Note: the PDK is modified. The flow below ran on ASAP7 with modified .lib files, in which the cells' delays, pin capacitances and power were randomly rescaled. The results are therefore not those of the original ASAP7. The other PDK files (.lef, .gds, wire RC) are unchanged.

### src/rtl/mnist_pkg.sv
// Shared constants and types for the MNIST inference datapath.
// Product/feature widths and the accumulator FSM state encoding.
package mnist_pkg;

    localparam int PROD_W   = 16;
    localparam int FEAT_W   = 8;
    localparam int FEAT_MAX = 255;

    typedef enum logic {
        IDLE,
        ACCUM
    } acc_state_t;

endpackage

### src/rtl/requant_relu_sat.sv
// Combinational bias-add, ReLU, arithmetic right-shift requantization and
// unsigned saturation of one neuron's dot-product sum.
module requant_relu_sat
    import mnist_pkg::*;
#(
    parameter int ACC_W = 26,
    parameter int SHIFT = 7
) (
    input  logic signed [ACC_W-1:0]  sum,
    input  logic signed [PROD_W-1:0] bias,
    output logic        [FEAT_W-1:0] feature
);

    // One guard bit so the bias add cannot wrap a large sum into the opposite sign.
    logic signed [ACC_W:0] t;
    logic        [ACC_W:0] r;

    // NOTE: every output of a combinational block gets a default first, so no path leaves it unassigned and infers a latch.
    always_comb begin
        t       = (ACC_W+1)'(sum) + (ACC_W+1)'(bias);
        r       = '0;
        feature = '0;
        if (!t[ACC_W]) begin
            r = t >>> SHIFT;
            if (r > (ACC_W+1)'(FEAT_MAX)) begin
                feature = FEAT_W'(FEAT_MAX);
            end else begin
                feature = r[FEAT_W-1:0];
            end
        end
    end

endmodule

### src/rtl/mac_accumulator.sv
// Accumulates signed products per neuron, then requantizes to one 8-bit feature.
// Optional bias input is enabled by defining MAC_ACCUMULATOR_BIAS_EN.
module mac_accumulator
    import mnist_pkg::*;
#(
    parameter int ACC_W       = 26,
    parameter int SHIFT       = 7,
    parameter int NUM_NEURONS = 10,
    parameter int IDX_W       = 4
) (
    input  logic                     clk,
    input  logic                     rst,
    input  logic                     prod_valid,
    input  logic                     prod_last,
    input  logic signed [PROD_W-1:0] prod,
`ifdef MAC_ACCUMULATOR_BIAS_EN
    input  logic signed [PROD_W-1:0] bias,
`endif
    output logic        [FEAT_W-1:0] feature_out,
    output logic        [IDX_W-1:0]  neuron_idx,
    output logic                     out_valid,
    output logic                     layer_done
);

    localparam logic [IDX_W-1:0] LAST_IDX = IDX_W'(NUM_NEURONS - 1);

    acc_state_t               state_q, state_d;
    logic signed [ACC_W-1:0]  acc_q, acc_d;
    logic signed [ACC_W-1:0]  sum_q, sum_d;
    logic signed [PROD_W-1:0] bias_q, bias_d;
    logic                     fv_q, fv_d;
    logic        [IDX_W-1:0]  idx_q, idx_d;
    logic        [FEAT_W-1:0] feature_q, feature_d;
    logic        [IDX_W-1:0]  nidx_q, nidx_d;
    logic                     ov_q, ov_d;
    logic                     ld_q, ld_d;

    logic signed [ACC_W-1:0]  prod_ext;
    logic signed [ACC_W-1:0]  base;
    logic signed [PROD_W-1:0] bias_in;
    logic        [FEAT_W-1:0] feat_c;

`ifdef MAC_ACCUMULATOR_BIAS_EN
    assign bias_in = bias;
`else
    assign bias_in = '0;
`endif

    requant_relu_sat #(
        .ACC_W(ACC_W),
        .SHIFT(SHIFT)
    ) u_requant (
        .sum    (sum_q),
        .bias   (bias_q),
        .feature(feat_c)
    );

    always_comb begin
        prod_ext  = ACC_W'(prod);
        // Starting from zero in IDLE keeps a new neuron clean of the previous sum.
        base      = (state_q == ACCUM) ? acc_q : '0;
        state_d   = state_q;
        acc_d     = acc_q;
        sum_d     = sum_q;
        bias_d    = bias_q;
        fv_d      = 1'b0;
        if (prod_valid) begin
            if (prod_last) begin
                sum_d   = base + prod_ext;
                bias_d  = bias_in;
                acc_d   = '0;
                state_d = IDLE;
                fv_d    = 1'b1;
            end else begin
                acc_d   = base + prod_ext;
                state_d = ACCUM;
            end
        end

        feature_d = feature_q;
        nidx_d    = nidx_q;
        idx_d     = idx_q;
        ov_d      = fv_q;
        ld_d      = 1'b0;
        if (fv_q) begin
            feature_d = feat_c;
            nidx_d    = idx_q;
            ld_d      = (idx_q == LAST_IDX);
            idx_d     = (idx_q == LAST_IDX) ? '0 : idx_q + IDX_W'(1);
        end
    end

    // NOTE: state is updated with non-blocking assignments so every flop samples the pre-edge values.
    always_ff @(posedge clk) begin
        if (rst) begin
            state_q   <= IDLE;
            acc_q     <= '0;
            sum_q     <= '0;
            bias_q    <= '0;
            fv_q      <= 1'b0;
            idx_q     <= '0;
            feature_q <= '0;
            nidx_q    <= '0;
            ov_q      <= 1'b0;
            ld_q      <= 1'b0;
        end else begin
            state_q   <= state_d;
            acc_q     <= acc_d;
            sum_q     <= sum_d;
            bias_q    <= bias_d;
            fv_q      <= fv_d;
            idx_q     <= idx_d;
            feature_q <= feature_d;
            nidx_q    <= nidx_d;
            ov_q      <= ov_d;
            ld_q      <= ld_d;
        end
    end

    assign feature_out = feature_q;
    assign neuron_idx  = nidx_q;
    assign out_valid   = ov_q;
    assign layer_done  = ld_q;

endmodule
### config.mk
export PLATFORM = asap7
export DESIGN_NAME = mac_accumulator
export DESIGN_NICKNAME = d
export VERILOG_FILES = /design/src/rtl/mnist_pkg.sv /design/src/rtl/requant_relu_sat.sv /design/src/rtl/mac_accumulator.sv
export SDC_FILE = /design/constraint.sdc
export NUM_CORES = 1
export LEC_CHECK = 0
export ABC_AREA = 1
export CORE_MARGIN = 1
export CORE_UTILIZATION = 60
export CORNER = WC
export CTS_CLUSTER_DIAMETER = 8
export CTS_CLUSTER_SIZE = 12
export DETAILED_ROUTE_END_ITERATION = 8
export DONT_BUFFER_PORTS = 1
export PLACE_DENSITY = 0.81
export SETUP_SLACK_MARGIN = 10.0
export SYNTH_ARGS = -nofsm -noshare
export SYNTH_HDL_FRONTEND = slang
export SYNTH_SLANG_ARGS = --single-unit
export WC_NLDM_LIB_FILES = /design/modified/asap7sc7p5t_AO_RVT_SS_nldm_211120.lib /design/modified/asap7sc7p5t_INVBUF_RVT_SS_nldm_220122.lib /design/modified/asap7sc7p5t_OA_RVT_SS_nldm_211120.lib /design/modified/asap7sc7p5t_SIMPLE_RVT_SS_nldm_211120.lib /design/modified/asap7sc7p5t_SEQ_RVT_SS_nldm_220123.lib
### constraint.sdc
# times in ps, capacitances in fF
create_clock -name clk -period 620 [get_ports clk]
set_input_delay 124 -clock clk [delete_from_list [all_inputs] [get_ports clk]]
set_output_delay 124 -clock clk [all_outputs]
set_load 0.5 [all_outputs]
### asap7_excerpts/config.mk
# From asap7/config.mk (excerpt)
# A value set with ?= is a default, which the design's own settings replace.
export DONT_USE_CELLS          = *x1p*_ASAP7* *xp*_ASAP7*
export DONT_USE_CELLS          += SDF* ICG*
export IO_PLACER_H             ?= M4
export IO_PLACER_V             ?= M5
export PLACE_DENSITY ?= 0.60
export MIN_ROUTING_LAYER       ?= M2
export MIN_CLK_ROUTING_LAYER   ?= M4
export MAX_ROUTING_LAYER       ?= M7
### asap7_excerpts/tech.lef
# From asap7/lef/asap7_tech_1x_201209.lef (excerpt)
LAYER M1
  TYPE ROUTING ;
  DIRECTION VERTICAL ;
  PITCH 0.036 ;
  WIDTH 0.018 ;
END M1
LAYER M2
  TYPE ROUTING ;
  DIRECTION HORIZONTAL ;
  WIDTH 0.018 ;
  PITCH 0.045 0.036 ;
END M2
LAYER M3
  TYPE ROUTING ;
  DIRECTION VERTICAL ;
  PITCH 0.036 ;
  WIDTH 0.018 ;
END M3
LAYER M4
  TYPE ROUTING ;
  DIRECTION HORIZONTAL ;
  PITCH 0.048 ;
  WIDTH 0.024 ;
END M4
LAYER M5
  TYPE ROUTING ;
  DIRECTION VERTICAL ;
  PITCH 0.048 ;
  WIDTH 0.024 ;
END M5
LAYER M6
  TYPE ROUTING ;
  DIRECTION HORIZONTAL ;
  PITCH 0.064 ;
  WIDTH 0.032 ;
END M6
LAYER M7
  TYPE ROUTING ;
  DIRECTION VERTICAL ;
  PITCH 0.064 ;
  WIDTH 0.032 ;
  TYPE ROUTING ;
  DIRECTION VERTICAL ;
END M7
# From asap7/lef/asap7sc7p5t_28_R_1x_220121a.lef (excerpt)
SITE asap7sc7p5t
  CLASS CORE ;
  SIZE 0.054 BY 0.270 ;
END asap7sc7p5t
### asap7_excerpts/setRC.tcl
# From asap7/setRC.tcl (excerpt)
# kohm/um and fF/um, for estimates until the routed wires are extracted.
set_layer_rc -layer M2 -resistance 4.62311E-02 -capacitance 1.84542E-01
set_layer_rc -layer M3 -resistance 3.63251E-02 -capacitance 1.53955E-01
set_layer_rc -layer M4 -resistance 2.03083E-02 -capacitance 1.89434E-01
set_layer_rc -layer M5 -resistance 1.93005E-02 -capacitance 1.71593E-01
set_layer_rc -layer M6 -resistance 1.18619E-02 -capacitance 1.76146E-01
set_layer_rc -layer M7 -resistance 1.25311E-02 -capacitance 1.47030E-01
set_wire_rc -signal -resistance 3.23151E-02 -capacitance 1.73323E-01
set_wire_rc -clock -resistance 5.13971E-02 -capacitance 1.44549E-01
### asap7_excerpts/modified/cells.lib
/* modified .lib: these are not the original PDK's values */
/* An excerpt, not the whole library; the values are the modified ones that the flow read. Cells:
   for some kinds of gate, the type with the most total area after synthesis (run 1). It also covers
   part of the worst setup path after synthesis (run 1). Some of that path's arcs have their delay
   table, with only the index points near the path's slews and loads. Of an arc's conditions, only
   those that set its delay on the path are kept. The other tables are samples, cut to their first
   index points. All files have the units and conditions of the first. Other cells, attributes and
   tables are omitted. */
/* /design/modified/asap7sc7p5t_AO_RVT_SS_nldm_211120.lib (modified) */
library (asap7sc7p5t_AO_RVT_SS_nldm_211120) {
  delay_model : table_lookup;
  capacitive_load_unit (1,ff);
  leakage_power_unit : "1pW";
  time_unit : "1ps";
  voltage_unit : "1V";
  nom_voltage : 0.63;
  lu_table_template (delay_template_7x7_x1) {
    variable_1 : input_net_transition;
    variable_2 : total_output_net_capacitance;
  }
  cell (AOI21x1_ASAP7_75t_R) {
    area : 0.11664;
    leakage_power () {
      value : 2279.05;
    }
    pin (Y) {
      direction : output;
      function : "(!A1 * !B) + (!A2 * !B)";
      timing () {
        related_pin : "A2";
        timing_sense : negative_unate;
        timing_type : combinational;
        cell_fall (delay_template_7x7_x1) {
          index_1 ("20, 40");
          index_2 ("2.88, 5.76");
          values ( \
            "22.4587, 34.0699", \
            "27.2807, 38.9676" \
          );
        }
      }
    }
    pin (A1) {
      direction : input;
      capacitance : 1.24563;
    }
    pin (A2) {
      direction : input;
      capacitance : 1.07128;
    }
    pin (B) {
      direction : input;
      capacitance : 1.29028;
    }
  }
}
/* /design/modified/asap7sc7p5t_INVBUF_RVT_SS_nldm_220122.lib (modified) */
library (asap7sc7p5t_INVBUF_RVT_SS_nldm_211120) {
  lu_table_template (delay_template_7x7_x1) {
    variable_1 : input_net_transition;
    variable_2 : total_output_net_capacitance;
  }
  cell (BUFx12f_ASAP7_75t_R) {
    area : 0.26244;
    pin (Y) {
      direction : output;
      function : "A";
      timing () {
        related_pin : "A";
        timing_sense : positive_unate;
        timing_type : combinational;
        cell_fall (delay_template_7x7_x1) {
          index_1 ("10, 20, 40, 80");
          index_2 ("11.52, 23.04");
          values ( \
            "19.6989, 23.6887", \
            "22.1273, 26.0737", \
            "26.8368, 30.8084", \
            "33.7411, 37.9054" \
          );
        }
      }
    }
    pin (A) {
      direction : input;
      capacitance : 2.13227;
    }
  }
  cell (BUFx2_ASAP7_75t_R) {
    area : 0.0729;
    leakage_power () {
      value : 4526.16;
    }
    pin (Y) {
      direction : output;
      function : "A";
    }
    pin (A) {
      direction : input;
      capacitance : 0.49637;
    }
  }
  cell (INVx1_ASAP7_75t_R) {
    area : 0.04374;
    leakage_power () {
      value : 827.375;
    }
    pin (Y) {
      direction : output;
      function : "!A";
      timing () {
        related_pin : "A";
        timing_sense : negative_unate;
        timing_type : combinational;
        cell_fall (delay_template_7x7_x1) {
          index_1 ("5, 10, 20, 40, 80, 160");
          index_2 ("0.72, 1.44, 2.88");
          values ( \
            "7.04767, 10.1265, 16.1907", \
            "8.7335, 11.7233, 17.8449", \
            "11.5895, 15.019, 21.1051", \
            "15.6277, 20.4741, 27.7741", \
            "21.0754, 28.0618, 38.3042", \
            "28.5196, 38.1667, 52.2804" \
          );
        }
      }
    }
    pin (A) {
      direction : input;
      capacitance : 0.729245;
    }
  }
}
/* /design/modified/asap7sc7p5t_OA_RVT_SS_nldm_211120.lib (modified) */
library (asap7sc7p5t_OA_RVT_SS_nldm_211120) {
  lu_table_template (delay_template_7x7_x1) {
    variable_1 : input_net_transition;
    variable_2 : total_output_net_capacitance;
  }
  power_lut_template (power_template_7x7_x1) {
    variable_1 : input_transition_time;
    variable_2 : total_output_net_capacitance;
  }
  cell (OAI21x1_ASAP7_75t_R) {
    area : 0.11664;
    leakage_power () {
      value : 4524.83;
    }
    pin (Y) {
      direction : output;
      function : "(!A1 * !A2) + (!B)";
      timing () {
        related_pin : "A1";
        timing_sense : negative_unate;
        timing_type : combinational;
        cell_rise (delay_template_7x7_x1) {
          index_1 ("40, 80");
          index_2 ("2.88, 5.76");
          values ( \
            "25.3577, 37.1567", \
            "32.9225, 45.6947" \
          );
        }
      }
      internal_power () {
        related_pin : "B";
        when : "(!A1 * A2)";
        rise_power (power_template_7x7_x1) {
          index_1 ("5, 10");
          index_2 ("0.72, 1.44");
          values ( \
            "0.20825, 0.210856", \
            "0.204549, 0.207149" \
          );
        }
      }
    }
    pin (A1) {
      direction : input;
      capacitance : 1.18248;
    }
    pin (A2) {
      direction : input;
      capacitance : 1.00552;
    }
    pin (B) {
      direction : input;
      capacitance : 1.34269;
    }
  }
}
/* /design/modified/asap7sc7p5t_SIMPLE_RVT_SS_nldm_211120.lib (modified) */
library (asap7sc7p5t_SIMPLE_RVT_SS_nldm_211120) {
  lu_table_template (delay_template_7x7_x1) {
    variable_1 : input_net_transition;
    variable_2 : total_output_net_capacitance;
  }
  power_lut_template (power_template_7x7_x1) {
    variable_1 : input_transition_time;
    variable_2 : total_output_net_capacitance;
  }
  cell (AND2x2_ASAP7_75t_R) {
    area : 0.08748;
    leakage_power () {
      value : 3094.09;
    }
    pin (Y) {
      direction : output;
      function : "(A * B)";
    }
    pin (A) {
      direction : input;
      capacitance : 0.54147;
    }
    pin (B) {
      direction : input;
      capacitance : 0.593369;
    }
  }
  cell (AND3x1_ASAP7_75t_R) {
    area : 0.08748;
    pin (Y) {
      direction : output;
      function : "(A * B * C)";
      timing () {
        related_pin : "A";
        timing_sense : positive_unate;
        timing_type : combinational;
        cell_rise (delay_template_7x7_x1) {
          index_1 ("10, 20");
          index_2 ("0.72, 1.44, 2.88");
          values ( \
            "25.8601, 30.3666, 38.2536", \
            "28.0163, 32.536, 40.4175" \
          );
        }
      }
    }
    pin (A) {
      direction : input;
      capacitance : 0.663888;
    }
    pin (B) {
      direction : input;
      capacitance : 0.618471;
    }
    pin (C) {
      direction : input;
      capacitance : 0.617515;
    }
  }
  cell (FAx1_ASAP7_75t_R) {
    area : 0.20412;
    leakage_power () {
      value : 3650.07;
    }
    pin (CON) {
      direction : output;
      function : "(!A * !B) + (!A * !CI) + (!B * !CI)";
      timing () {
        related_pin : "B";
        timing_sense : negative_unate;
        timing_type : combinational;
        when : "(!A * CI)";
        cell_rise (delay_template_7x7_x1) {
          index_1 ("10, 20, 40");
          index_2 ("0.72, 1.44");
          values ( \
            "26.4265, 34.108", \
            "28.5695, 36.3224", \
            "33.4277, 41.176" \
          );
        }
      }
    }
    pin (SN) {
      direction : output;
      function : "(A * B * !CI) + (A * !B * CI) + (!A * B * CI) + (!A * !B * !CI)";
    }
    pin (A) {
      direction : input;
      capacitance : 1.93363;
    }
    pin (B) {
      direction : input;
      capacitance : 2.11574;
    }
    pin (CI) {
      direction : input;
      capacitance : 1.60551;
    }
  }
  cell (NAND2x1_ASAP7_75t_R) {
    area : 0.08748;
    leakage_power () {
      value : 1876.62;
    }
    pin (Y) {
      direction : output;
      function : "(!A) + (!B)";
    }
    pin (A) {
      direction : input;
      capacitance : 0.998891;
    }
    pin (B) {
      direction : input;
      capacitance : 0.9984;
    }
  }
  cell (NAND2x2_ASAP7_75t_R) {
    area : 0.1458;
    pin (Y) {
      direction : output;
      function : "(!A) + (!B)";
      timing () {
        related_pin : "B";
        timing_sense : negative_unate;
        timing_type : combinational;
        cell_fall (delay_template_7x7_x1) {
          index_1 ("40, 80");
          index_2 ("1.44, 2.88, 5.76");
          values ( \
            "19.0368, 24.4619, 32.8955", \
            "24.3827, 31.8838, 43.4212" \
          );
        }
      }
    }
    pin (A) {
      direction : input;
      capacitance : 1.93452;
    }
    pin (B) {
      direction : input;
      capacitance : 2.06383;
    }
  }
  cell (NOR2x1_ASAP7_75t_R) {
    area : 0.08748;
    leakage_power () {
      value : 1907.07;
    }
    pin (Y) {
      direction : output;
      function : "(!A * !B)";
      internal_power () {
        related_pin : "B";
        rise_power (power_template_7x7_x1) {
          index_1 ("5, 10, 20");
          index_2 ("0.72, 1.44, 2.88");
          values ( \
            "0.182644, 0.185302, 0.186762", \
            "0.177747, 0.180936, 0.183603", \
            "0.173797, 0.176391, 0.180373" \
          );
        }
      }
    }
    pin (A) {
      direction : input;
      capacitance : 0.836782;
    }
    pin (B) {
      direction : input;
      capacitance : 0.850532;
    }
  }
  cell (NOR3x1_ASAP7_75t_R) {
    area : 0.16038;
    pin (Y) {
      direction : output;
      function : "(!A * !B * !C)";
      timing () {
        related_pin : "B";
        timing_sense : negative_unate;
        timing_type : combinational;
        cell_rise (delay_template_7x7_x1) {
          index_1 ("10, 20, 40");
          index_2 ("0.72, 1.44, 2.88");
          values ( \
            "18.1799, 22.8819, 32.1787", \
            "20.7815, 25.4844, 34.836", \
            "24.4651, 29.9431, 39.6699" \
          );
        }
      }
    }
    pin (A) {
      direction : input;
      capacitance : 1.10062;
    }
    pin (B) {
      direction : input;
      capacitance : 1.06689;
    }
    pin (C) {
      direction : input;
      capacitance : 1.02673;
    }
  }
  cell (OR2x2_ASAP7_75t_R) {
    area : 0.08748;
    leakage_power () {
      value : 3412.25;
    }
    pin (Y) {
      direction : output;
      function : "(A) + (B)";
      timing () {
        related_pin : "A";
        timing_sense : positive_unate;
        timing_type : combinational;
        cell_rise (delay_template_7x7_x1) {
          index_1 ("5, 10");
          index_2 ("1.44, 2.88");
          values ( \
            "20.9387, 25.1978", \
            "22.4502, 26.7053" \
          );
        }
      }
    }
    pin (A) {
      direction : input;
      capacitance : 0.463573;
    }
    pin (B) {
      direction : input;
      capacitance : 0.477085;
    }
  }
  cell (XOR2x2_ASAP7_75t_R) {
    area : 0.16038;
    leakage_power () {
      value : 4904.38;
    }
    pin (Y) {
      direction : output;
      function : "(A * !B) + (!A * B)";
      timing () {
        related_pin : "A";
        timing_sense : positive_unate;
        timing_type : combinational;
        when : "!B";
        cell_rise (delay_template_7x7_x1) {
          index_1 ("5, 10, 20");
          index_2 ("1.44, 2.88, 5.76");
          values ( \
            "33.3685, 39.5361, 50.163", \
            "34.8399, 40.9943, 51.6136", \
            "37.3745, 43.5287, 54.1309" \
          );
        }
      }
    }
    pin (A) {
      direction : input;
      capacitance : 0.838782;
    }
    pin (B) {
      direction : input;
      capacitance : 0.892144;
    }
  }
}
/* /design/modified/asap7sc7p5t_SEQ_RVT_SS_nldm_220123.lib (modified) */
library (asap7sc7p5t_SEQ_RVT_SS_nldm_220123) {
  lu_table_template (delay_template_7x7) {
    variable_1 : input_net_transition;
    variable_2 : total_output_net_capacitance;
  }
  power_lut_template (passive_power_template_7x1) {
    variable_1 : input_transition_time;
  }
  cell (DFFHQNx1_ASAP7_75t_R) {
    area : 0.2916;
    leakage_power () {
      value : 7303.92;
    }
    pin (QN) {
      direction : output;
      function : "IQN";
      timing () {
        related_pin : "CLK";
        timing_sense : non_unate;
        timing_type : rising_edge;
        cell_fall (delay_template_7x7) {
          index_1 ("5, 10");
          index_2 ("1.44, 2.88, 5.76");
          values ( \
            "70.2989, 82.1998, 99.5258", \
            "71.9447, 83.8575, 101.188" \
          );
        }
      }
    }
    pin (CLK) {
      direction : input;
      capacitance : 0.460037;
      internal_power () {
        when : "(!D * !QN)";
        fall_power (passive_power_template_7x1) {
          index_1 ("5, 10");
          values ( \
            "0.333963, 0.332407" \
          );
        }
      }
    }
    pin (D) {
      direction : input;
      capacitance : 0.540468;
    }
    ff (IQN,IQNN) {
      clocked_on : "CLK";
      next_state : "!D";
    }
  }
}
(results with the modified .lib)
* Use of the excerpt's cells after synthesis (run 1)
Cells by type:
- DFFHQNx1 | count 65, area 18.954 µm²
- OAI21x1 | count 69, area 8.048 µm²
- NOR2x1 | count 70, area 6.124 µm²
- AND2x2 | count 56, area 4.899 µm²
- XOR2x2 | count 22, area 3.528 µm²
- AOI21x1 | count 30, area 3.499 µm²
- INVx1 | count 73, area 3.193 µm²
- NAND2x1 | count 32, area 2.799 µm²
- OR2x2 | count 18, area 1.575 µm²
- BUFx2 | count 16, area 1.166 µm²
- AND3x1 | count 7, area 0.612 µm²
- BUFx12f | count 2, area 0.525 µm²
- NOR3x1 | count 3, area 0.481 µm²
- NAND2x2 | count 3, area 0.437 µm²
- FAx1 | count 1, area 0.204 µm²
- types not in the excerpt (17) | count 128, area 15.178 µm²
- total | count 595, area 71.223 µm²

* Worst setup path after synthesis (run 1), arc by arc
No wires, ideal clock.
Launch: kind reg-to-reg, launch clock arrival 0.0 ps
Arc by arc:
- DFFHQNx1 | timing arc CLK -> QN, edges rise -> fall, slew at the input 0.0 ps, fanout 3, output load 4.08 fF, cell delay 87.7 ps
- BUFx12f | timing arc A -> Y, edges fall -> fall, slew at the input 60.1 ps, fanout 10, output load 16.94 fF, cell delay 32.2 ps
- BUFx12f | timing arc A -> Y, edges fall -> fall, slew at the input 16.5 ps, fanout 10, output load 11.79 fF, cell delay 21.4 ps
- INVx3 | timing arc A -> Y, edges fall -> rise, slew at the input 12.4 ps, fanout 6, output load 3.82 fF, cell delay 13.7 ps
- AND3x1 | timing arc A -> Y, edges rise -> rise, slew at the input 18.9 ps, fanout 1, output load 0.73 fF, cell delay 27.8 ps
- INVx1 | timing arc A -> Y, edges rise -> fall, slew at the input 15.7 ps, fanout 2, output load 2.58 fF, cell delay 18.4 ps
- FAx1 | timing arc B -> CON, edges fall -> rise, slew at the input 25.0 ps, fanout 2, output load 1.36 fF, cell delay 36.7 ps
- INVx1 | timing arc A -> Y, edges rise -> fall, slew at the input 58.3 ps, fanout 2, output load 1.57 fF, cell delay 24.7 ps
- NOR3x1 | timing arc B -> Y, edges fall -> rise, slew at the input 25.9 ps, fanout 1, output load 1.07 fF, cell delay 24.3 ps
- AOI21x1 | timing arc A2 -> Y, edges rise -> fall, slew at the input 31.5 ps, fanout 3, output load 3.24 fF, cell delay 26.7 ps
- OAI21x1 | timing arc A1 -> Y, edges fall -> rise, slew at the input 41.1 ps, fanout 3, output load 4.11 fF, cell delay 30.6 ps
- NAND2x2 | timing arc B -> Y, edges rise -> fall, slew at the input 46.2 ps, fanout 1, output load 1.00 fF, cell delay 18.1 ps
- NAND2x1 | timing arc B -> Y, edges fall -> rise, slew at the input 19.6 ps, fanout 2, output load 1.44 fF, cell delay 23.7 ps
- AND2x2 | timing arc B -> Y, edges rise -> rise, slew at the input 33.4 ps, fanout 2, output load 1.59 fF, cell delay 29.0 ps
- OA21x2 | timing arc A1 -> Y, edges rise -> rise, slew at the input 15.3 ps, fanout 1, output load 0.58 fF, cell delay 19.3 ps
- OA21x2 | timing arc A1 -> Y, edges rise -> rise, slew at the input 8.7 ps, fanout 1, output load 0.54 fF, cell delay 17.7 ps
At the end point: data arrival time 452.1 ps, data required time 595.4 ps, setup slack 143.3 ps

(results with the modified .lib)
==> impl_metrics.csv, run 1 <==
group,metric,value,unit
run_status,status,"complete, no violations",
route,routed_via_density,6.976,
placement,hpwl,992.4,um
synth,synth_nets,616,
synth,yosysTopAreaCell,"DFFHQNx1",
route,post_drt_wl_per_cell,1.848,um
sta,max_freq,2003,MHz
synth,synthesis.area,71.22,um2
power,powerDensity,2683,nW/um2
cts,clkSinkCount,65,
floorplan,die_x,12.90,um
setup_path,required,665,ps
sta,period_needed,499.3,ps
sta,rsz0062_at_grt,"false",
sta,finalMaxSlewViolations,0,
placement,io_buffers,0,
cts,clkLatencyLatePin,61,ps
synth,synthAdderAreaFrac,0.002866,
cts,postCtsSetupBuffers,0,
floorplan,boundaryPins,34,
global_routing,grt_pass1_wl,2032,um
cells_and_area,diodes,0,
route,firstDrtPassIters,3,
global_routing,track_usage,0.09490,
synth,synth-seq-area-share,0.2661,
route,drt_iter0_markers,44,
floorplan,fp.dieArea,166.3,um2
flow_run,cap_violations,0,
floorplan,die_y,12.90,um
cts,cts_buffers,9,
floorplan,core_area,117.2,um2
cells_and_area,instances_no_fill,676,
route,route.detailed.drc,0,
cells_and_area,utilization,0.6343,
setup_path,end_kind,"flop",
floorplan,num_rows,40,
synth,avgSynthCellArea,0.1197,um2
route,ant_nets,0,
setup_path,crit_type,"flop to flop",
cells_and_area,drive_gt1_frac,0.3322,
global_routing,grt_max_degree,30,
cells_and_area,syn_to_final_growth,4.402,%
cts,htreeDepth,3,
cts,path_clk_slew,25,ps
sta,post-route-period-util,0.8053,
synth,yosysUniqueCellTypes,32,
route,routed_wl,1249,um
synth,synth_compound_area_frac,0.3067,
placement,gp_congestion,0.5964,
cts,cts_hold_buf,0,
synth,synth_seq_cells,65,
global_routing,grt_pass1_vias,4438,
cts,post_cts_resized,0,
sta,setup_tns,0,ps
sta,fin_skew,4.358,ps
synth,synth.area.top_cells,"DFFHQNx1, OAI21x1, NOR2x1",
synth,synth_xor_area_frac,0.06776,
hold_path,hp-class,"primary input to flop",
setup_path,crit_arrival,545,ps
synth,synth_top_area_frac,0.2661,
cells_and_area,final_nets,612,
sta,setup_viol,0,
global_routing,grt-ovfl-total,0,
power,peakVddDrop,2.348,mV
power,p_leak,1731,nW
synth,synth_comb_area_leader,"compound AO/OA/AOI/OAI gates",
sta,tightest_slew,227.6,ps
synth,synth_cells,595,
sta,hold_viol_final,0,
synth,synth_warnings,1,
sta,relSlewSlack,0.2888,
cells_and_area,layout_commonest_cell,"INVx1",
cts,clk_path_buf_depth,2,
cts,tritoncts,"built",
synth,synthSimpleGateAreaFrac,0.2831,
setup_path,worst-path-max-fanout,29,
placement,dp.cells,660,
floorplan,start_util,0.6076,
route,vias,4716,
cts,root_buffer,"BUFx4",
cells_and_area,layout_common_cells,"INVx1, NOR2x1, OAI21x1",
setup_path,worstSetupStartpointType,"flop",
sta,worst_hold_slack,56.80,ps
==> power by group <==
group          total [W]  switching, W  internal, W
sequential     0.0000810    0.00000369    0.0000769
combinational  0.0000422     0.0000254    0.0000155
clock          0.0000763     0.0000397    0.0000366
total           0.000199     0.0000688     0.000129
==> state kept, by name (all words and copies together) (netlist names) <==
| name | count |
|---|---|
| fv_q | 1 |
| feature_out | 8 |
| out_valid | 1 |
| state_q | 1 |
| layer_done | 1 |
| idx_q | 4 |
| sum_q | 19 |
| acc_q | 26 |
| neuron_idx | 4 |
==> final timing paths <==
path | startpoint | to | slack (ps) | depth (start not counted)
max | state_q | acc_q[17] | 121 | 11
min | rst | feature_out[0] | 57 | 1
max reg2reg | state_q | acc_q[17] | 121 | 11
min reg2reg | sum_q[22] | sum_q[22] | 65 | 1
==> cell usage after synthesis <==
cell type  count
OR2x2         18
AO21x1        28
OAI22x1        4
INVx3          2
OA21x2        42
BUFx2         16
INVx1         73
AO32x1         2
AND2x2        56
NOR3x1         3
OA31x2         7
OA211x2        1
AOI21x1       30
NOR2x2        18
AND3x1         7
OR3x1          1
DFFHQNx1      65
AND4x1         4
BUFx12f        2
XOR2x2        22
AO22x1         7
NAND2x2        3
AND5x1         1
FAx1           1
AOI211x1       1
OAI21x1       69
XNOR2x2        7
INVx2          1
BUFx6f         1
NAND2x1       32
XNOR2x1        1
NOR2x1        70
==> critical path: stages, from the launching register on <==
cell      delay (ps)
DFFHQNx2          88
BUFx6f            43
NOR2x1            49
XOR2x2            78
NOR2x1            41
AND2x2            37
INVx2             13
NOR2x1            17
AO21x1            38
NOR2x1            25
OA21x2            24
OA21x2            18
==> layout make-up <==
class / instances / area (um2)
Clock inverter: 4 / 0.3062
Timing Repair Buffer: 4 / 0.4082
Inverter: 76 / 3.397
Sequential cell: 65 / 18.97
Fill cell: 622 / 42.87
Multi-Input combinational cell: 435 / 47.04
Tap cell: 80 / 2.333
Clock buffer: 12 / 1.910
==> per-stage QoR <==
stage	power, W	area, um2	worst slack, ps
after floorplan	0.0001242	71.22	143.3
after global placement	0.0001250	72.14	134.9
after global routing	0.0002056	74.36	112.3
final	0.0001995	74.36	120.7
after CTS	0.0002004	74.36	127.1
after detailed placement	0.0001255	72.14	127.3
==> cells by family (layout without fill, tap and decap cells) <==
kind of cell    count (synthesis)  after routing
buf+inv                        95             96
fa+ha+maj                       1              1
xor+xnor                       30             30
simple gates                  213            213
flops                          65             65
compound gates                191            191
==> routing by layer <==
| layer | track usage | wire, um | up-vias | share of wire |
|---|---|---|---|---|
| M1 | - | - | 1919 | - |
| M2 | 0.2164 | 493 | 2535 | 0.39 |
| M3 | 0.1870 | 593 | 231 | 0.47 |
| M4 | 0.03151 | 124 | 31 | 0.099 |
| M5 | 0.02832 | 37 | 0 | 0.030 |
| M6 | 0 | 0 | 0 | 0 |
| M7 | 0 | 0 | - | 0 |
(Power assumes the default switching activity.)
==> run 2, diff against run 1 <==
ABC_AREA = 0   (was 1)
clock period = 474 ps   (was 620 ps; I/O delays follow)
(results with the modified .lib)
==> impl_metrics.csv, run 2 <==
group,metric,value,unit
run_status,status,"finished with violations",
run_status,failed_checks,"setup timing",
cts,clkSinkCount,65,
route,vias,5639,
route,wl_m4,179,um
floorplan,num_rows,40,
power,p_leak,2038,nW
setup_path,rrSetupSlack,-26,ps
placement,place_ws,-40.61,ps
route,post_drt_wl_per_cell,2.058,um
sta,period_needed,499.6,ps
sta,finalMaxSlewViolations,0,
route,routed_wl,1521,um
route,routed_via_density,7.631,
global_routing,track_usage,0.1076,
synth,yosysMostFrequentCell,"DFFHQNx1",
floorplan,die_x,13.01,um
floorplan,fp.dieArea,169.3,um2
synth,yosysTopAreaCell,"DFFHQNx1",
sta,relSlewSlack,0.2123,
synth,ys_async_sr_fraction,0,
cts,tritoncts,"built",
cts,path_clk_slew,26,ps
cts,clk_path_buf_depth,2,
power,netSwitchingFraction,0.3905,
global_routing,grt_pass1_vias,5051,
placement,hpwl,1146,um
cts,cts_buffers,9,
power,p_clk_frac,0.303,
sta,worst_hold_slack,24.78,ps
sta,post-route-period-util,1.054,
setup_path,crit_type,"flop to flop",
setup_path,end_kind,"flop",
floorplan,die_y,13.01,um
route,drt_iter0_markers,106,
placement,gp_congestion,0.5994,
cts,cts_hold_buf,0,
global_routing,grt_pass1_wl,2342,um
sta,fin_skew,5.309,ps
setup_path,worstSetupStartpointType,"flop",
synth,yosysUniqueCellTypes,45,
cells_and_area,diodes,0,
setup_path,regToRegEndpoint,"sum_q[24]",
global_routing,grt-ovfl-total,0,
hold_path,min_path_cells,1,
floorplan,core_area,118.4,um2
power,p_total,0.0002633,W
power,power_frac_comb,0.290,
cells_and_area,regMostFlops,"acc_q",
setup_path,crit_arrival,542,ps
cts,clkLatencyLatePin,63,ps
synth,synthesis.area,72.78,um2
synth,synth_warnings,1,
route,m3WireLength,756,um
sta,max_freq,2002,MHz
route,wl_m2,547,um
floorplan,boundaryPins,34,
power,powerDensity,3209,nW/um2
setup_path,required,517,ps
cells_and_area,instances_no_fill,739,
floorplan,start_util,0.6148,
sta,hold_viol_final,0,
sta,tightest_slew,252.1,ps
placement,dp.cells,705,
route,route.detailed.drc,0,
sta,setup_tns,-376.7,ps
setup_path,crit-reg2reg-launch,"state_q",
synth,synth.area.top_cells,"DFFHQNx1, AND2x2, AO21x1",
cts,root_buffer,"BUFx4",
hold_path,min_from,"rst",
cells_and_area,drive_gt1_frac,0.4052,
cells_and_area,layout_common_cells,"BUFx3, DFFHQNx1, INVx1",
power,peakVddDrop,3.917,mV
hold_path,hold_path_end,"out_valid",
power,p_switching,0.0001028,W
synth,synth-seq-area-share,0.2604,
route,ant_nets,0,
synth,synth_nets,610,
synth,synthTopCellsByCount,"DFFHQNx1, INVx1, AND2x2, AO21x1, NOR2x1",
cells_and_area,syn_to_final_growth,12.76,%
placement,io_buffers,0,
global_routing,grt_max_degree,29,
synth,synthFlopType,"DFFHQNx1",
sta,rsz0062_at_grt,"true",
sta,fin_ws,-25.56,ps
hold_path,hp-class,"primary input to flop",
cells_and_area,layout_commonest_cell,"BUFx3",
synth,synth_seq_cells,65,
synth,avgSynthCellArea,0.1236,um2
power,sequentialPowerShare,0.407,
setup_path,reg2reg_depth,14,
cts,htreeDepth,3,
setup_path,worst-path-max-fanout,5,
synth,synth_top_area_frac,0.2604,
flow_run,cap_violations,0,
sta,setup_viol,32,
power,intPower,0.0001585,W
cells_and_area,largest_reg_flops,26,
route,firstDrtPassIters,4,
synth,synth_cells,589,
cells_and_area,final_nets,675,
## run 2: cell types whose count changed in the layout (fill, tap and decap cells not counted), sizes merged, moves of 11 or more
cell	change
AOI21	-21
OAI22	+21
OA21	-16
OR3	+32
AO21	+16
NOR2	-50
OA211	+20
BUF	+84
NAND2	-17
XNOR2	+11
OAI21	-52
XOR2	-11
AOI211	+14
## run 2: cells by family (layout without fill, tap and decap cells)
kind of cell	Yosys count	in the layout	synth area share
buffers and inverters	101	171	0.08053
adder cells (fa/ha/maj)	4	4	0.008213
XOR/XNOR	30	30	0.06631
flip-flops	65	65	0.2604
AO/OA/AOI/OAI	196	196	0.3321
AND/OR/NAND/NOR	193	193	0.2524
## run 2: worst max path at each step
stage	startpoint	to	slack [ps]	depth (start not counted)
after global placement	prod[0]	sum_q[22]	-33	12
after floorplan	state_q	sum_q[22]	-90	16
after CTS	state_q	sum_q[24]	-22	14
after detailed placement	prod[0]	sum_q[22]	-41	12
final	state_q	sum_q[24]	-26	14
after global routing	state_q	sum_q[24]	-41	14
## run 2: power by group through the flow
| stage | clock network [W] | logic [W] | registers, W |
|---|---|---|---|
| finish | 0.0000798 | 0.0000765 | 0.000107 |
| global route | 0.0000845 | 0.0000796 | 0.000107 |
| CTS | 0.0000798 | 0.0000737 | 0.000107 |
| detailed placement | 0 | 0.0000726 | 0.000110 |
| global placement | 0 | 0.0000717 | 0.000110 |
| floorplan | 0 | 0.0000651 | 0.000109 |
## run 2: what timing repair did
item	CTS	global route
endpoints found under the hold margin	0	0
pin swaps	15	15
gates resized for setup	4	9
cloned	0	2
endpoints found under the setup margin	36	37
setup buffers	6	10
## run 2: worst max-delay path, stage by stage (launching register included)
cell,delay [ps]
DFFHQNx2,91
BUFx3,25
OR2x2,29
FAx1,37
OR2x2,33
OA211x2,24
AO21x1,29
AO32x1,41
BUFx6f,22
AOI211x1,21
BUFx3,28
OA211x2,36
BUFx3,20
OAI21x1,10
AO32x1,32
## run 2: cell type report
type                    count  area (um2)
well taps                  80       2.333
fillers                   578       36.32
clock buffers               9      0.9185
multi-input cells         423       47.98
inverters                  64       2.814
flip-flops and latches     65       18.97
repair buffers             91       8.456
clock inverters             7      0.5978
## run 2: through the flow
step	area, um2	utilization
6_report	82.07	0.6932
5_1_grt	82.07	0.6932
4_1_cts	80.73	0.6819
3_5_place_dp	78.57	0.6637
3_3_place_gp	78.57	0.6637
2_1_floorplan	73.34	-
## run 2: per-layer routing
| metal | global-route usage | part of all wire |
|---|---|---|
| M2 | 0.2485 | 0.36 |
| M3 | 0.2194 | 0.50 |
| M4 | 0.02632 | 0.12 |
| M5 | 0.02916 | 0.025 |
| M6 | 0 | 0 |
| M7 | 0 | 0 |
==> run 3, diff against run 2 <==
CORE_UTILIZATION = 44   (was 60)
PLACE_DENSITY = 0.64   (was 0.81)
SLEW_MARGIN = 15   (was unset)
SYNTH_HIERARCHICAL = 1   (was unset)
SYNTH_MINIMUM_KEEP_SIZE = 0   (was unset)
(results with the modified .lib)
==> impl_metrics.csv, run 3 <==
group,metric,value,unit
hold_path,hp-class,"primary input to flop",
cts,tritoncts,"built",
synth,synth_seq_cells,72,
sta,setup_tns,-936.9,ps
route,m3WireLength,1036,um
synth,synth_warnings,33,
synth,synth_cells,897,
synth,synthFlopType,"DFFHQNx1",
cells_and_area,utilization,0.5096,
sta,hold_viol_final,0,
route,top_layer,"M6",
power,sequentialPowerShare,0.324,
power,power_frac_comb,0.432,
synth,synthTopCellsByCount,"INVx1, DFFHQNx1, AND2x2, BUFx2, OAI22x1",
cts,clkSinkCount,72,
synth,ys_async_sr_fraction,0,
route,route.detailed.drc,0,
setup_path,required,515,ps
run_status,failed_checks,"setup timing",
power,p_clk_frac,0.244,
route,vias,8066,
setup_path,critPathTopFamily,"compound AO/OA/AOI/OAI gates",
floorplan,fp.dieArea,311.9,um2
cts,clkLatencyLatePin,62,ps
power,peakVddDrop,2.281,mV
route,drt_iter0_markers,181,
placement,hpwl,1683,um
synth,synth.area.top_cells,"DFFHQNx1, OAI22x1, XOR2x2",
global_routing,grt_max_degree,47,
cells_and_area,layout_commonest_cell,"BUFx3",
setup_path,worstSetupStartpointType,"flop",
sta,worst_hold_slack,24.81,ps
synth,synth-seq-area-share,0.1945,
floorplan,start_util,0.4494,
route,routed_wl,2096,um
cells_and_area,diodes,0,
setup_path,crit_type,"flop to flop",
sta,relSlewSlack,0.2227,
synth,yosysTopAreaCell,"DFFHQNx1",
power,intPower,0.0002203,W
setup_path,crit_path_top_delay_cell,"DFFHQNx3",
route,post_drt_wl_per_cell,1.837,um
global_routing,grt_pass1_wl,3430,um
cts,path_clk_slew,27,ps
sta,rsz0062_at_grt,"true",
floorplan,core_area,240.2,um2
placement,gp_congestion,0.5822,
route,firstDrtPassIters,4,
sta,tightest_slew,248.7,ps
cells_and_area,layout_common_cells,"BUFx3, INVx1, DFFHQNx1",
synth,yosysMostFrequentCell,"INVx1",
flow_run,cap_violations,0,
placement,dp.cells,1115,
setup_path,cp_cell_sequence,"BUFx3 -> OR2x2 -> FAx1 -> OR2x2 -> OA211x2 -> AO21x1 -> AO22x2 -> AO221x1 -> AO221x2 -> AO222x2 -> XNOR2x1 -> OAI22x1",
floorplan,die_y,17.66,um
sta,finalMaxSlewViolations,0,
placement,dpl_cell_area,119.1,um2
power,p_switching,0.0001407,W
setup_path,cpPeakStageDelay,84,ps
floorplan,die_x,17.66,um
cells_and_area,final_nets,1044,
sta,max_freq,1854,MHz
setup_path,crit_top_cell,"OR2x2",
sta,setup_viol,33,
floorplan,boundaryPins,34,
route,routed_via_density,7.069,
cts,clk_path_buf_depth,2,
run_status,status,"finished with violations",
route,wl_m4,175,um
setup_path,worst-path-max-fanout,3,
power,netSwitchingFraction,0.3865,
setup_path,end_kind,"flop",
cells_and_area,fillers,1315,
cells_and_area,final_area,122.4,um2
power,p_leak,3011,nW
sta,fin_skew,5.640,ps
global_routing,grt_pass1_vias,7314,
global_routing,track_usage,0.08414,
setup_path,crit_arrival,580,ps
sta,period_needed,539.4,ps
cells_and_area,instances_no_fill,1141,
route,wl_m2,852,um
cts,cts_buffers,9,
cts,root_buffer,"BUFx4",
route,ant_nets,0,
global_routing,grt-ovfl-total,0,
cts,htreeDepth,3,
power,powerDensity,2974,nW/um2
setup_path,cp_num_buf_inv,1,
sta,fin_ws,-65.44,ps
cells_and_area,syn_to_final_growth,13.40,%
synth,synthesis.area,107.9,um2
synth,synth_top_area_frac,0.1945,
synth,yosysUniqueCellTypes,49,
placement,io_buffers,0,
cells_and_area,multi_input_area,77.68,um2
cells_and_area,regArea,21.02,um2
synth,avgSynthCellArea,0.1203,um2
floorplan,num_rows,57,
sta,post-route-period-util,1.138,
cells_and_area,drive_gt1_frac,0.4430,
run 3: timing repair:
item                                    4_1_cts  5_1_grt
pin swaps                                    43       26
hold buffers                                  0        0
gates resized for setup                       7        3
endpoints found under the setup margin       42       44
setup buffers                                 8        3
run 3: through the flow:
step	power (W)	worst slack (ps)
after global placement	0.0002738	-68.16
final	0.0003640	-65.44
after floorplan	0.0002599	-181.6
after CTS	0.0003627	-70.14
after detailed placement	0.0002743	-72.88
after global routing	0.0003787	-81.26
run 3: layout make-up:
type | count | share of cell area
clock buffers | 11 | 0.01203
clock inverters | 4 | 0.002382
inverters | 93 | 0.03359
multi-input cells | 660 | 0.6347
flip-flops and latches | 72 | 0.1718
well taps | 114 | 0.02716
tie cells | 60 | 0.02144
repair buffers | 127 | 0.09696
run 3: path summary, 6_finish.rpt:
path | end | cells past startpoint | start | slack, ps
worst max-delay path | sum_q[18] | 12 | state_q | -65
worst min-delay path | out_valid | 1 | rst | 25
worst max register to register | sum_q[18] | 12 | state_q | -65
worst min register to register | sum_q[16] | 1 | sum_q[16] | 66
run 3: cells by family after synthesis:
family / after synthesis / share of synthesized area
fa+ha+maj: 17 / 0.02134
other cells: 1 / 0.0004052
simple gates: 284 / 0.2418
xor+xnor: 85 / 0.1268
flops: 72 / 0.1945
compound gates: 274 / 0.3269
buf+inv: 164 / 0.08821
run 3: layer usage:
layer	GRT usage	vias up
M7	0	-
M6	0	0
M5	0.01331	2
M4	0.02292	24
M3	0.1728	300
M2	0.1985	4403
M1	-	3337
run 3: worst register-to-register path, delay by kind of cell, from the launching register on:
kind / cells / stage delay, ps
buffers and inverters: 1 / 23
adders and majority gates: 1 / 29
DFF: 1 / 84
and+or+nand+nor: 2 / 58
xor gates and xnor gates: 1 / 41
AOI/OAI and AO/OA: 7 / 282
run 3: power groups by stage:
stage | logic (W) | clock network, W | registers, W
floorplan | 0.000139 | 0 | 0.000121
global placement | 0.000152 | 0 | 0.000122
detailed placement | 0.000153 | 0 | 0.000122
CTS | 0.000154 | 0.0000903 | 0.000118
global route | 0.000165 | 0.0000953 | 0.000119
finish | 0.000157 | 0.0000888 | 0.000118
